===== src/rtl/mem_port_arbiter.sv =====
// -----------------------------------------------------------------------------
// mem_port_arbiter
//
// Shares one unified, variable-latency memory port between the instruction
// fetch requester (IF) and the data load/store requester (DM). Ties are
// resolved round-robin. The winning request is registered at grant, so the
// memory sees stable fields for the whole access. An optional ack timeout
// ends a stuck access with an error pulse.
//
// Access flow: IDLE (arbitrate + capture) -> REQ (wait for mem_ack) ->
// RESP (one-cycle ready pulse to the owner) -> IDLE. The minimum is three
// cycles per access.
//
// Parameters
//   DATA_WIDTH      data bus width, multiple of 8
//   ADDR_WIDTH      byte address width
//   TIMEOUT_CYCLES  max cycles spent in REQ without mem_ack; 0 disables
//
// Ports
//   clk, rst                  rising-edge clock, synchronous active-high reset
//   if_req/if_addr            fetch request; held until if_ready
//   if_ready/if_rdata         fetch done pulse, fetched word (held until next)
//   dm_req/we/addr/wdata/be   data request; held until dm_ready
//   dm_ready/dm_rdata         data done pulse, load data (0 after a store)
//   mem_req/we/addr/wdata/be  registered memory request, mem_req held to ack
//   mem_ack/mem_rdata         memory completion, read data valid with ack
//   err                       pulses with the ready of a timed-out access
// -----------------------------------------------------------------------------
module mem_port_arbiter #(
    parameter int DATA_WIDTH     = 32,
    parameter int ADDR_WIDTH     = 32,
    parameter int TIMEOUT_CYCLES = 16
) (
    input  logic                    clk,
    input  logic                    rst,

    input  logic                    if_req,
    input  logic [ADDR_WIDTH-1:0]   if_addr,
    output logic                    if_ready,
    output logic [DATA_WIDTH-1:0]   if_rdata,

    input  logic                    dm_req,
    input  logic                    dm_we,
    input  logic [ADDR_WIDTH-1:0]   dm_addr,
    input  logic [DATA_WIDTH-1:0]   dm_wdata,
    input  logic [DATA_WIDTH/8-1:0] dm_be,
    output logic                    dm_ready,
    output logic [DATA_WIDTH-1:0]   dm_rdata,

    output logic                    mem_req,
    output logic                    mem_we,
    output logic [ADDR_WIDTH-1:0]   mem_addr,
    output logic [DATA_WIDTH-1:0]   mem_wdata,
    output logic [DATA_WIDTH/8-1:0] mem_be,
    input  logic                    mem_ack,
    input  logic [DATA_WIDTH-1:0]   mem_rdata,

    output logic                    err
);

    localparam int BE_WIDTH  = DATA_WIDTH / 8;
    localparam bit TIMEOUT_EN = (TIMEOUT_CYCLES > 0);

    // The counter only ever reaches TIMEOUT_CYCLES-1, so clog2 bits suffice.
    localparam int CNT_WIDTH = (TIMEOUT_CYCLES > 1) ? $clog2(TIMEOUT_CYCLES) : 1;
    localparam logic [CNT_WIDTH-1:0] CNT_LAST =
        (TIMEOUT_CYCLES > 0) ? CNT_WIDTH'(TIMEOUT_CYCLES - 1) : '0;

    typedef enum logic [1:0] {
        ST_IDLE = 2'd0,
        ST_REQ  = 2'd1,
        ST_RESP = 2'd2
    } state_e;

    typedef enum logic {
        PORT_IF = 1'b0,
        PORT_DM = 1'b1
    } port_e;

    // -------------------------------------------------------------------------
    // State
    // -------------------------------------------------------------------------
    state_e                 state_q,      state_d;
    port_e                  last_grant_q, last_grant_d;
    port_e                  owner_q,      owner_d;
    logic [CNT_WIDTH-1:0]   tmo_cnt_q,    tmo_cnt_d;

    logic                   mem_req_q,    mem_req_d;
    logic                   mem_we_q,     mem_we_d;
    logic [ADDR_WIDTH-1:0]  mem_addr_q,   mem_addr_d;
    logic [DATA_WIDTH-1:0]  mem_wdata_q,  mem_wdata_d;
    logic [BE_WIDTH-1:0]    mem_be_q,     mem_be_d;

    logic                   if_ready_q,   if_ready_d;
    logic [DATA_WIDTH-1:0]  if_rdata_q,   if_rdata_d;
    logic                   dm_ready_q,   dm_ready_d;
    logic [DATA_WIDTH-1:0]  dm_rdata_q,   dm_rdata_d;
    logic                   err_q,        err_d;

    // -------------------------------------------------------------------------
    // Arbitration: a lone requester always wins; on a tie the port that did
    // not win last time is granted.
    // -------------------------------------------------------------------------
    logic  grant_valid;
    port_e grant_port;

    always_comb begin
        grant_valid = if_req || dm_req;
        if (if_req && dm_req) begin
            grant_port = (last_grant_q == PORT_IF) ? PORT_DM : PORT_IF;
        end else if (dm_req) begin
            grant_port = PORT_DM;
        end else begin
            grant_port = PORT_IF;
        end
    end

    // -------------------------------------------------------------------------
    // Timeout: fires on the last allowed REQ cycle only when no ack arrives,
    // so an ack on that very cycle still completes normally.
    // -------------------------------------------------------------------------
    logic timeout_hit;

    always_comb begin
        timeout_hit = TIMEOUT_EN && (tmo_cnt_q == CNT_LAST) && !mem_ack;
    end

    // -------------------------------------------------------------------------
    // Next-state and datapath
    // -------------------------------------------------------------------------
    logic                  resp_valid;
    logic [DATA_WIDTH-1:0] resp_data;

    always_comb begin
        // NOTE: every signal gets a default before any branch; a path that
        // leaves one unassigned would infer a latch.
        state_d      = state_q;
        last_grant_d = last_grant_q;
        owner_d      = owner_q;
        tmo_cnt_d    = tmo_cnt_q;
        mem_req_d    = mem_req_q;
        mem_we_d     = mem_we_q;
        mem_addr_d   = mem_addr_q;
        mem_wdata_d  = mem_wdata_q;
        mem_be_d     = mem_be_q;
        if_rdata_d   = if_rdata_q;
        dm_rdata_d   = dm_rdata_q;
        // Ready and err are single-cycle pulses, so they default low.
        if_ready_d   = 1'b0;
        dm_ready_d   = 1'b0;
        err_d        = 1'b0;
        resp_valid   = 1'b0;
        resp_data    = '0;

        unique case (state_q)
            ST_IDLE: begin
                tmo_cnt_d = '0;
                if (grant_valid) begin
                    owner_d      = grant_port;
                    last_grant_d = grant_port;
                    mem_req_d    = 1'b1;
                    state_d      = ST_REQ;
                    if (grant_port == PORT_DM) begin
                        mem_we_d    = dm_we;
                        mem_addr_d  = dm_addr;
                        mem_wdata_d = dm_wdata;
                        mem_be_d    = dm_be;
                    end else begin
                        mem_we_d    = 1'b0;
                        mem_addr_d  = if_addr;
                        mem_wdata_d = '0;
                        mem_be_d    = '1;
                    end
                end
            end

            ST_REQ: begin
                if (mem_ack) begin
                    // Stores return no data; only loads and fetches see mem_rdata.
                    resp_valid = 1'b1;
                    resp_data  = mem_we_q ? '0 : mem_rdata;
                end else if (timeout_hit) begin
                    resp_valid = 1'b1;
                    resp_data  = '0;
                    err_d      = 1'b1;
                end else if (TIMEOUT_EN) begin
                    tmo_cnt_d = tmo_cnt_q + CNT_WIDTH'(1);
                end

                if (resp_valid) begin
                    mem_req_d = 1'b0;
                    tmo_cnt_d = '0;
                    state_d   = ST_RESP;
                    if (owner_q == PORT_DM) begin
                        dm_ready_d = 1'b1;
                        dm_rdata_d = resp_data;
                    end else begin
                        if_ready_d = 1'b1;
                        if_rdata_d = resp_data;
                    end
                end
            end

            ST_RESP: begin
                // The ready pulse is already on the outputs this cycle.
                state_d = ST_IDLE;
            end

            default: begin
                state_d   = ST_IDLE;
                mem_req_d = 1'b0;
                tmo_cnt_d = '0;
            end
        endcase
    end

    // -------------------------------------------------------------------------
    // Registers
    // -------------------------------------------------------------------------
    always_ff @(posedge clk) begin
        // NOTE: non-blocking assignments so every flop samples the values
        // from before this edge, independent of statement order.
        if (rst) begin
            // NOTE: the request and read-data registers are cleared as well as
            // the control state, because every output must read 0 in reset.
            state_q      <= ST_IDLE;
            last_grant_q <= PORT_IF;
            owner_q      <= PORT_IF;
            tmo_cnt_q    <= '0;
            mem_req_q    <= 1'b0;
            mem_we_q     <= 1'b0;
            mem_addr_q   <= '0;
            mem_wdata_q  <= '0;
            mem_be_q     <= '0;
            if_ready_q   <= 1'b0;
            if_rdata_q   <= '0;
            dm_ready_q   <= 1'b0;
            dm_rdata_q   <= '0;
            err_q        <= 1'b0;
        end else begin
            state_q      <= state_d;
            last_grant_q <= last_grant_d;
            owner_q      <= owner_d;
            tmo_cnt_q    <= tmo_cnt_d;
            mem_req_q    <= mem_req_d;
            mem_we_q     <= mem_we_d;
            mem_addr_q   <= mem_addr_d;
            mem_wdata_q  <= mem_wdata_d;
            mem_be_q     <= mem_be_d;
            if_ready_q   <= if_ready_d;
            if_rdata_q   <= if_rdata_d;
            dm_ready_q   <= dm_ready_d;
            dm_rdata_q   <= dm_rdata_d;
            err_q        <= err_d;
        end
    end

    // -------------------------------------------------------------------------
    // Outputs: all driven straight from flops.
    // -------------------------------------------------------------------------
    assign mem_req   = mem_req_q;
    assign mem_we    = mem_we_q;
    assign mem_addr  = mem_addr_q;
    assign mem_wdata = mem_wdata_q;
    assign mem_be    = mem_be_q;
    assign if_ready  = if_ready_q;
    assign if_rdata  = if_rdata_q;
    assign dm_ready  = dm_ready_q;
    assign dm_rdata  = dm_rdata_q;
    assign err       = err_q;

endmodule


===== config.mk =====
export PLATFORM = ihp-sg13g2
export DESIGN_NAME = mem_port_arbiter
export DESIGN_NICKNAME = d
export VERILOG_FILES = /design/src/rtl/mem_port_arbiter.sv
export SDC_FILE = /design/constraint.sdc
export NUM_CORES = 1
export LEC_CHECK = 0
export ABC_CLOCK_PERIOD_IN_PS = 1010
export BUFFER_PORTS_ARGS = -buffer_cell sg13g2_buf_4
export CORE_ASPECT_RATIO = 0.75
export CORE_UTILIZATION = 37
export CTS_CLUSTER_DIAMETER = 120
export DETAILED_ROUTE_END_ITERATION = 6
export PLACE_DENSITY_LB_ADDON = 0.2
export SLEW_MARGIN = 20
export SYNTH_ARGS = -nofsm -noshare
export SYNTH_HDL_FRONTEND = slang
export SYNTH_SLANG_ARGS = --single-unit
export TNS_END_PERCENT = 30

===== constraint.sdc =====
create_clock -name clk -period 1.01 [get_ports clk]
set_input_delay 0.1515 -clock clk [delete_from_list [all_inputs] [get_ports clk]]
set_output_delay 0.1515 -clock clk [all_outputs]
set_load 0.01 [all_outputs]

==> impl_metrics.yaml, run 1 <==
status:
  status: "finished, violations left"
  failed_checks: "max-fanout violations, negative setup slack"
floorplan:
  die-area_um2: 45800
  core_um2: 31100
  std_cell_rows: 40
  pin_count: 275
  fp.dieH_um: 190
  taps: 0
  initial_utilization_pct: 37.9
  die_x_um: 241
final_layout:
  nFillCells: 1483
  antennaDiodeCount: 0
  final_core_util_pct: 66.0
  final_cells: 1253
  layout_commonest_cell: "buf_4"
  nNetsFinal: 1377
  drive_above_1_share_pct: 36.3
  final_cell_mix: "buf_4, tiehi, dfrbpq_1"
  syn2layout_area_growth_pct: 74.3
  fin_area_um2: 20600
clocking:
  cts.path.max_buffers: 3
  cts_tree: "done"
  cts_buffers: 49
  htree_levels: 5
  clk_latency_ns: 0.37
  clock_sinks: 144
  path_clk_slew_ns: 0.03
  cts-root-buf: "buf_8"
worst_hold_path:
  whs_path_depth: 3
  hp-class: "in2reg"
  min_from: "dm_addr[26]"
grt:
  overflow: 0
  grt_pass1_wl_mm: 48.5
  antenna_found_initial: 0
  grt_use_total_pct: 9.35
  grt_max_degree: 17
  grt_pass1_vias: 6742
detailed_routing:
  post_drt_via_cell_ratio: 4.91
  dr.pass1.iters: 4
  wl_mm: 32.3
  drt_drc_violations_left: 0
  ant_nets: 0
  via_count: 6154
  drtIter0Drc: 226
  wl_per_cell_um: 25.8
sta:
  setup_viol_count_final: 10
  hold_viol: 0
  drv_fanout: 1
  max_slew_margin_pct: 92.2
  finalCritPeriodShare_pct: 102
  fin_ws_ns: -0.0156
  post-route-min-period_ns: 1.03
  drv_slew: 0
  max_freq_ghz: 0.975
  finalSetupTns_ns: -0.0661
  worstMarginPinSlew_ns: 0.195
  grt_setup_unrepaired: "true"
  clock_skew_ns: 0.0141
  whs_ns: 0.0238
place:
  port_buffers: 274
  dp_slack_ns: -0.156
  placed_area_um2: 17400
  dp_hpwl_mm: 24.2
  gp_congestion: 0.610
  dp.cells: 1102
setup_path:
  crit_type: "reg2reg"
  cp_max_fo: 7
  cp-start-kind: "register"
  cp_cell_sequence: "buf_1, nand2b_2, nor4_2, buf_8, buf_16, buf_16, nand2_1, o21ai_1"
  r2r_start: "state_q[0]"
  end_kind: "register"
  crit_path_top_delay_cell: "dfrbpq_2"
  crit_top_cell: "buf_16"
  slowest_delay_ns: 0.19
  critPathBufInv: 4
  crit_start: "state_q[0]"
  crit_cells: 8
  r2r_cells: 8
  crit_family: "buffers and inverters"
  worstPathRequired_ns: 1.26
  cp.arrival_ns: 1.27
  r2r_slack_ns: -0.02
power_and_ir_drop:
  p_seq_share_pct: 48.4
  p_int_mw: 14.0
  p_sw_mw: 3.04
  p_per_area_nw_per_um2: 831
  leakage_nw: 871
  netSwitchingFraction_pct: 17.8
  pwr-share-comb_pct: 11.8
  ir_drop_uv: 23000
  power.share.clock_pct: 39.8
  power_mw: 17.1
synthesis:
  avgSynthCellArea_um2: 18.4
  yosysWarningCount: 1
  ys_seq_area_share_pct: 59.8
  synth_flop_cell: "dfrbpq_1"
  ys_ff_latch: 144
  synth_cell_types: 26
  netlist_area_um2: 11800
  synthCells: 643
run:
  maxCapViolCount: 0
==> kinds of logic (layout without fill, tap and decap cells) <==
logic type	after synthesis	after routing	synth area share (%)
other	1	144	0.0615
AOI/OAI and AO/OA	244	244	20.3
xor gates and xnor gates	2	2	0.246
buffers and inverters	122	589	9.10
DFF	144	144	59.8
and+or+nand+nor	130	130	10.5
==> timing repair <==
item / CTS / global route
gates resized for setup: 7 / 24
setup buffers: 2 / 16
pin swaps: 1 / 21
hold buffers: 70 / 1
setup endpoints to repair: 24 / 106
endpoints found under the hold margin: 103 / 1
==> worst paths after layout <==
check | endpoint
min | mem_addr[26]
max reg2reg | dm_rdata[0]
max | dm_rdata[0]
min reg2reg | dm_rdata[27]
==> power groups by stage <==
stage	clock [mW]	sequential [mW]	combinational, mW
2_1_floorplan	0	8.36	0.609
3_3_place_gp	0	8.33	1.72
3_5_place_dp	0	8.33	1.74
4_1_cts	6.88	8.28	1.94
5_1_grt	7.19	8.30	2.17
6_report	6.80	8.28	2.01
==> flip-flops by register name (all words and copies together), names as in the netlist <==
name       count
owner_q        1
mem_we         1
mem_be         4
dm_rdata      32
if_ready       1
mem_req        1
tmo_cnt_q      4
mem_wdata     32
state_q        2
if_rdata      32
mem_addr      32
err            1
dm_ready       1
==> layer usage <==
layer / vias to the layer above / global-route usage [%] / wire length (µm)
Metal5: - / 0 / 0
Metal4: 0 / 0 / 318
Metal2: 2754 / 22.0 / 17000
Metal1: 3333 / - / -
Metal3: 67 / 16.0 / 15100
==> worst reg2reg max path, stage by stage, from the launching register on <==
cell and delay [ns]:
dfrbpq_2 0.19, buf_1 0.08, nand2b_2 0.09, nor4_2 0.18
buf_8 0.13, buf_16 0.08, buf_16 0.07, nand2_1 0.06
o21ai_1 0.04
==> area by class of cell <==
class | instances | area [µm²] | share of cell area [%]
flip-flops and latches | 144 | 7060 | 34.3
repair buffers | 454 | 6790 | 33.0
multi-input cells | 376 | 3690 | 17.9
clock buffers | 49 | 1500 | 7.31
tie cells | 144 | 1050 | 5.08
inverters | 70 | 381 | 1.85
clock inverters | 16 | 87.1 | 0.424
==> cell usage after synthesis (2+ instances only) <==
master,count,area [µm²]
a21o_1,34,432
dfrbpq_1,144,7050
a21oi_1,41,372
o21ai_1,134,1220
nor4_2,2,43.5
buf_1,18,131
nor2_1,44,319
nand2_1,7,50.8
and2_1,3,27.2
nor2b_1,3,27.2
nor4_1,2,21.8
buf_8,16,377
buf_4,4,58.1
nand2b_1,3,27.2
a22oi_1,35,380
buf_2,14,127
inv_1,70,381
nand3_1,2,18.1
nand2_2,60,653
Power figures use the tool's default switching activity.
==> inputs of run 2 (changes only) <==
==> constraint.sdc (replaced) <==
create_clock -name clk -period 1.01 [get_ports clk]
set_input_delay 0.202 -clock clk [delete_from_list [all_inputs] [get_ports clk]]
set_output_delay 0.202 -clock clk [all_outputs]
set_load 0.01 [all_outputs]
==> run 2 against run 1 <==
Compared with the run above:
- sequential share of layout area increased by 0.38 points
- routed wire length shrank 2.8%
- largest cell class unchanged
- combinational power fell by 2%
- worst setup slack better by 0.043 ns
- via count fell by 0.88%
- register-to-register slack gained 0.04 ns
- clock power barely moved
- fmax is 4.4% higher
- the flow finishes with violations (max-fanout violations)
- die area unchanged
- design area fell by 1.1%
- critical endpoint is now mem_addr[18]
- global-route usage is 0.20 points lower
- final cell count shrank 0.88%
==> impl_metrics.yaml, run 2 (synthesis results as in run 1) <==
sta:
  drv_fanout: 1
  drv_slew: 0
  grt_setup_unrepaired: "true"
  worstMarginPinSlew_ns: 0.190
  finalCritPeriodShare_pct: 97.3
  post-route-min-period_ns: 0.982
  max_slew_margin_pct: 92.4
  max_freq_ghz: 1.02
  hold_viol: 0
  setup_viol_count_final: 0
  clock_skew_ns: 0.00715
floorplan:
  taps: 0
  pin_count: 275
  std_cell_rows: 40
  core_um2: 31100
  die_x_um: 241
  fp.dieH_um: 190
  die-area_um2: 45800
  initial_utilization_pct: 37.9
status:
  failed_checks: "max-fanout violations"
  status: "finished, violations left"
clocking:
  clk_latency_ns: 0.37
  clock_sinks: 144
  cts.path.max_buffers: 3
  path_clk_slew_ns: 0.02
  cts_buffers: 49
  htree_levels: 5
  cts-root-buf: "buf_8"
  cts_tree: "done"
place:
  dp_hpwl_mm: 24.5
  placed_area_um2: 17700
  dp.cells: 1116
  gp_congestion: 0.612
  port_buffers: 274
setup_path:
  crit_type: "reg2reg"
  crit_start: "owner_q"
  endpoint: "mem_addr[18]"
  end_kind: "register"
  cp.arrival_ns: 1.23
  r2r_cells: 7
  cp_max_fo: 8
  r2r_slack_ns: 0.03
  r2r-end: "mem_addr[18]"
  cp-start-kind: "register"
  r2r_start: "owner_q"
  worstPathRequired_ns: 1.26
detailed_routing:
  wl_mm: 31.4
  via_count: 6100
  dr.pass1.iters: 4
  wl_per_cell_um: 25.3
  drt_drc_violations_left: 0
  drtIter0Drc: 232
  post_drt_via_cell_ratio: 4.91
  ant_nets: 0
final_layout:
  drive_above_1_share_pct: 36.8
  fin_area_um2: 20300
  nNetsFinal: 1366
  multi_input_area_um2: 3680
  nFillCells: 1510
  final_cell_mix: "buf_4, tiehi, dfrbpq_1"
  syn2layout_area_growth_pct: 72.3
  antennaDiodeCount: 0
  final_cells: 1242
  layout_commonest_cell: "buf_4"
  register_area_um2: 7060
  final_core_util_pct: 65.3
power_and_ir_drop:
  p_per_area_nw_per_um2: 838
  ir_drop_uv: 16100
  leakage_nw: 878
grt:
  grt_pass1_wl_mm: 47.6
  overflow: 0
  antenna_found_initial: 0
  grt_max_degree: 17
  grt_use_total_pct: 9.14
  grt_pass1_vias: 6769
run:
  maxCapViolCount: 0
worst_hold_path:
  hp-class: "in2reg"
## run 2: worst min path at each step
stage            startpoint             to  slack (ns)  cells past startpoint
2_1_floorplan       mem_ack            err        0.26                      1
3_3_place_gp    dm_rdata[5]    dm_rdata[5]        0.29                      2
3_5_place_dp    dm_rdata[9]    dm_rdata[9]        0.29                      2
4_1_cts         dm_wdata[9]   mem_wdata[9]      0.0008                      3
5_1_grt        dm_wdata[28]  mem_wdata[28]      0.0006                      3
6_report        dm_wdata[9]   mem_wdata[9]        0.02                      3
## run 2: worst max-delay path, cell delays in order, from the launching register on
cell      delay (ns)
dfrbpq_2        0.20
nand2_2         0.05
buf_8           0.08
nand2_1         0.07
buf_8           0.11
buf_1           0.08
o21ai_1         0.16
a21oi_1         0.10
## run 2: metal layers
metal / wire length [µm] / part of all wire [%] / track usage (%)
Metal4: 224 / 0.71 / 0.0478
Metal5: 0 / 0 / 0
Metal3: 14700 / 47 / 15.8
Metal2: 16500 / 53 / 21.3
## run 2: layout make-up
type	instances	area share, %
Sequential cell	144	34.7
Multi-Input combinational cell	376	18.1
Clock inverter	16	0.428
Inverter	70	1.88
Timing Repair Buffer	443	32.3
Tie cell	144	5.14
Clock buffer	49	7.40
## run 2: timing repair
action	CTS	global route
cloned	0	0
endpoints found under the setup margin	37	121
setup buffers	0	6
pin swaps	0	14
hold endpoints to repair	86	0
hold buffers	55	0
resized for setup	6	16
## run 2: metrics by stage
step                hold WS [ns]  setup TNS [ns]  worst slack [ns]  power, mW
finish                    0.0229               0            0.0277       17.0
global route            0.000610          -0.355           -0.0311       17.6
CTS                     0.000841         -0.0702           -0.0156       17.1
detailed placement         0.292           -2.79            -0.192       10.1
global placement           0.289          -0.394           -0.0411       10.1
floorplan                  0.263          -0.780           -0.0260       8.96
## run 2: power breakdown
| group | total [mW] | internal, mW | switching [mW] |
|---|---|---|---|
| logic | 1.96 | 1.13 | 0.828 |
| registers | 8.27 | 8.14 | 0.129 |
| clock network | 6.80 | 4.74 | 2.06 |
| total | 17.0 | 14.0 | 3.02 |
==> inputs of run 3 (changes only) <==
CORE_UTILIZATION = 45   (was 37)
==> run 3 against run 2 <==
Compared with the run above:
- the flow finishes with violations (max-fanout violations, negative setup slack)
- total power increased by 0.26%
- sequential share of layout area increased by 0.71 points
- clock skew is 0.0018 ns higher
- final cell count shrank 1.5%
- flip-flop and latch count unchanged
- register-to-register slack got worse by 0.06 ns
- global-route usage grew 2.0 points
- combinational power decreased by 4%
- worst hold slack lost 0.0024 ns
==> impl_metrics.yaml, run 3 (synthesis results as in run 1) <==
clocking:
  path_clk_slew_ns: 0.03
  cts.path.max_buffers: 3
  cts_tree: "done"
  cts-root-buf: "buf_8"
  htree_levels: 5
  cts_buffers: 49
  clock_sinks: 144
  clk_latency_ns: 0.37
floorplan:
  die-area_um2: 38900
  die_x_um: 222
  initial_utilization_pct: 46.4
  fp.dieH_um: 175
  pin_count: 275
  core_um2: 25400
  taps: 0
  std_cell_rows: 36
grt:
  antenna_found_initial: 0
  grt_use_total_pct: 11.2
  grt_max_degree: 17
  grt_pass1_vias: 6821
  overflow: 0
  grt_pass1_wl_mm: 49.7
final_layout:
  layout_commonest_cell: "buf_4"
  final_cells: 1223
  final_cell_mix: "buf_4, tiehi, dfrbpq_1"
  nFillCells: 966
  antennaDiodeCount: 0
  drive_above_1_share_pct: 37.7
  syn2layout_area_growth_pct: 68.8
  nNetsFinal: 1347
setup_path:
  cp.arrival_ns: 1.26
  end_kind: "register"
  cp_max_fo: 8
  crit_type: "reg2reg"
  worstPathRequired_ns: 1.24
  cp-start-kind: "register"
sta:
  setup_viol_count_final: 12
  hold_viol: 0
  max_slew_margin_pct: 92.9
  drv_slew: 0
  post-route-min-period_ns: 1.04
  finalCritPeriodShare_pct: 103
  max_freq_ghz: 0.963
  fin_ws_ns: -0.0285
  worstMarginPinSlew_ns: 0.178
  grt_setup_unrepaired: "true"
  clock_skew_ns: 0.00900
  drv_fanout: 1
place:
  dp_hpwl_mm: 23.8
  dp.cells: 1103
  gp_congestion: 0.604
  port_buffers: 274
  dp_slack_ns: -0.0513
detailed_routing:
  wl_mm: 34.0
  drt_drc_violations_left: 0
  wl_per_cell_um: 27.8
  dr.pass1.iters: 4
  via_count: 6320
  drtIter0Drc: 331
  ant_nets: 0
  post_drt_via_cell_ratio: 5.17
power_and_ir_drop:
  ir_drop_uv: 21800
  p_per_area_nw_per_um2: 857
  leakage_nw: 559
  power_mw: 17.1
worst_hold_path:
  hp-class: "in2reg"
run:
  maxCapViolCount: 0
status:
  status: "finished, violations left"
  failed_checks: "max-fanout violations, negative setup slack"
run 3: cell count changes in the layout (fill, tap and decap cells not counted), moves of 2 or more:
cell,delta
buf_4,+3
dlygate4sd3_1,-12
buf_16,-5
buf_2,+5
nor2_2,+2
nor2_1,-2
buf_1,-9
run 3: per-layer routing:
metal / up-vias / global-route usage (%) / routed length (µm)
Metal4: 0 / 0.490 / 1060
Metal2: 2913 / 27.2 / 18300
Metal3: 127 / 17.9 / 14700
Metal1: 3280 / - / -
Metal5: - / 0 / 0
run 3: final timing paths:
| path | startpoint | endpoint | slack (ns) | depth (start not counted) |
|---|---|---|---|---|
| worst max-delay path | state_q[1] | if_rdata[25] | -0.03 | 7 |
| worst min-delay path | dm_wdata[24] | mem_wdata[24] | 0.02 | 3 |
| worst max register to register | state_q[1] | if_rdata[25] | -0.03 | 7 |
| worst min register to register | dm_rdata[16] | dm_rdata[16] | 0.30 | 2 |
run 3: final cells by class:
| cell class | instances | area (µm²) | share of cell area (%) |
|---|---|---|---|
| clock buffer | 49 | 1500 | 7.55 |
| clock inverter | 16 | 87.1 | 0.437 |
| inverter | 70 | 383 | 1.92 |
| multi-input combinational | 376 | 3690 | 18.5 |
| sequential | 144 | 7060 | 35.4 |
| tie | 144 | 1050 | 5.25 |
| timing repair buffer | 424 | 6150 | 30.9 |
run 3: timing repair:
action                     4_1_cts  5_1_grt
setup endpoints to repair       78      104
resized for setup                6       31
setup buffers                    0       12
gates cloned                     0        0
pin swaps                        1       22
hold buffers                    39        4
hold endpoints to repair        65        4
run 3: metrics by stage:
stage | hold WS [ns] | TNS [ns] | cell area, µm² | utilization (%)
after floorplan | 0.263 | -0.780 | 12800 | -
after global placement | 0.288 | -0.387 | 17300 | 68.2
after detailed placement | 0.293 | -2.07 | 17300 | 68.2
after CTS | 0.000713 | -0.000654 | 19600 | 77.0
after global routing | -0.00691 | -2.54 | 19900 | 78.4
final | 0.0205 | -0.148 | 19900 | 78.4
run 3: worst max-delay path, stage by stage (launching register included):
cell and delay (ns):
dfrbpq_2 0.18, nand2b_2 0.15, nor4_2 0.17, buf_2 0.13, buf_8 0.09, buf_16 0.08
nand2_2 0.05, o21ai_1 0.05
run 3: report_power, final:
group	internal (mW)	total [mW]	switching [mW]
combinational	1.05	1.88	0.830
sequential	8.14	8.28	0.136
clock	4.74	6.92	2.18
total	13.9	17.1	3.15
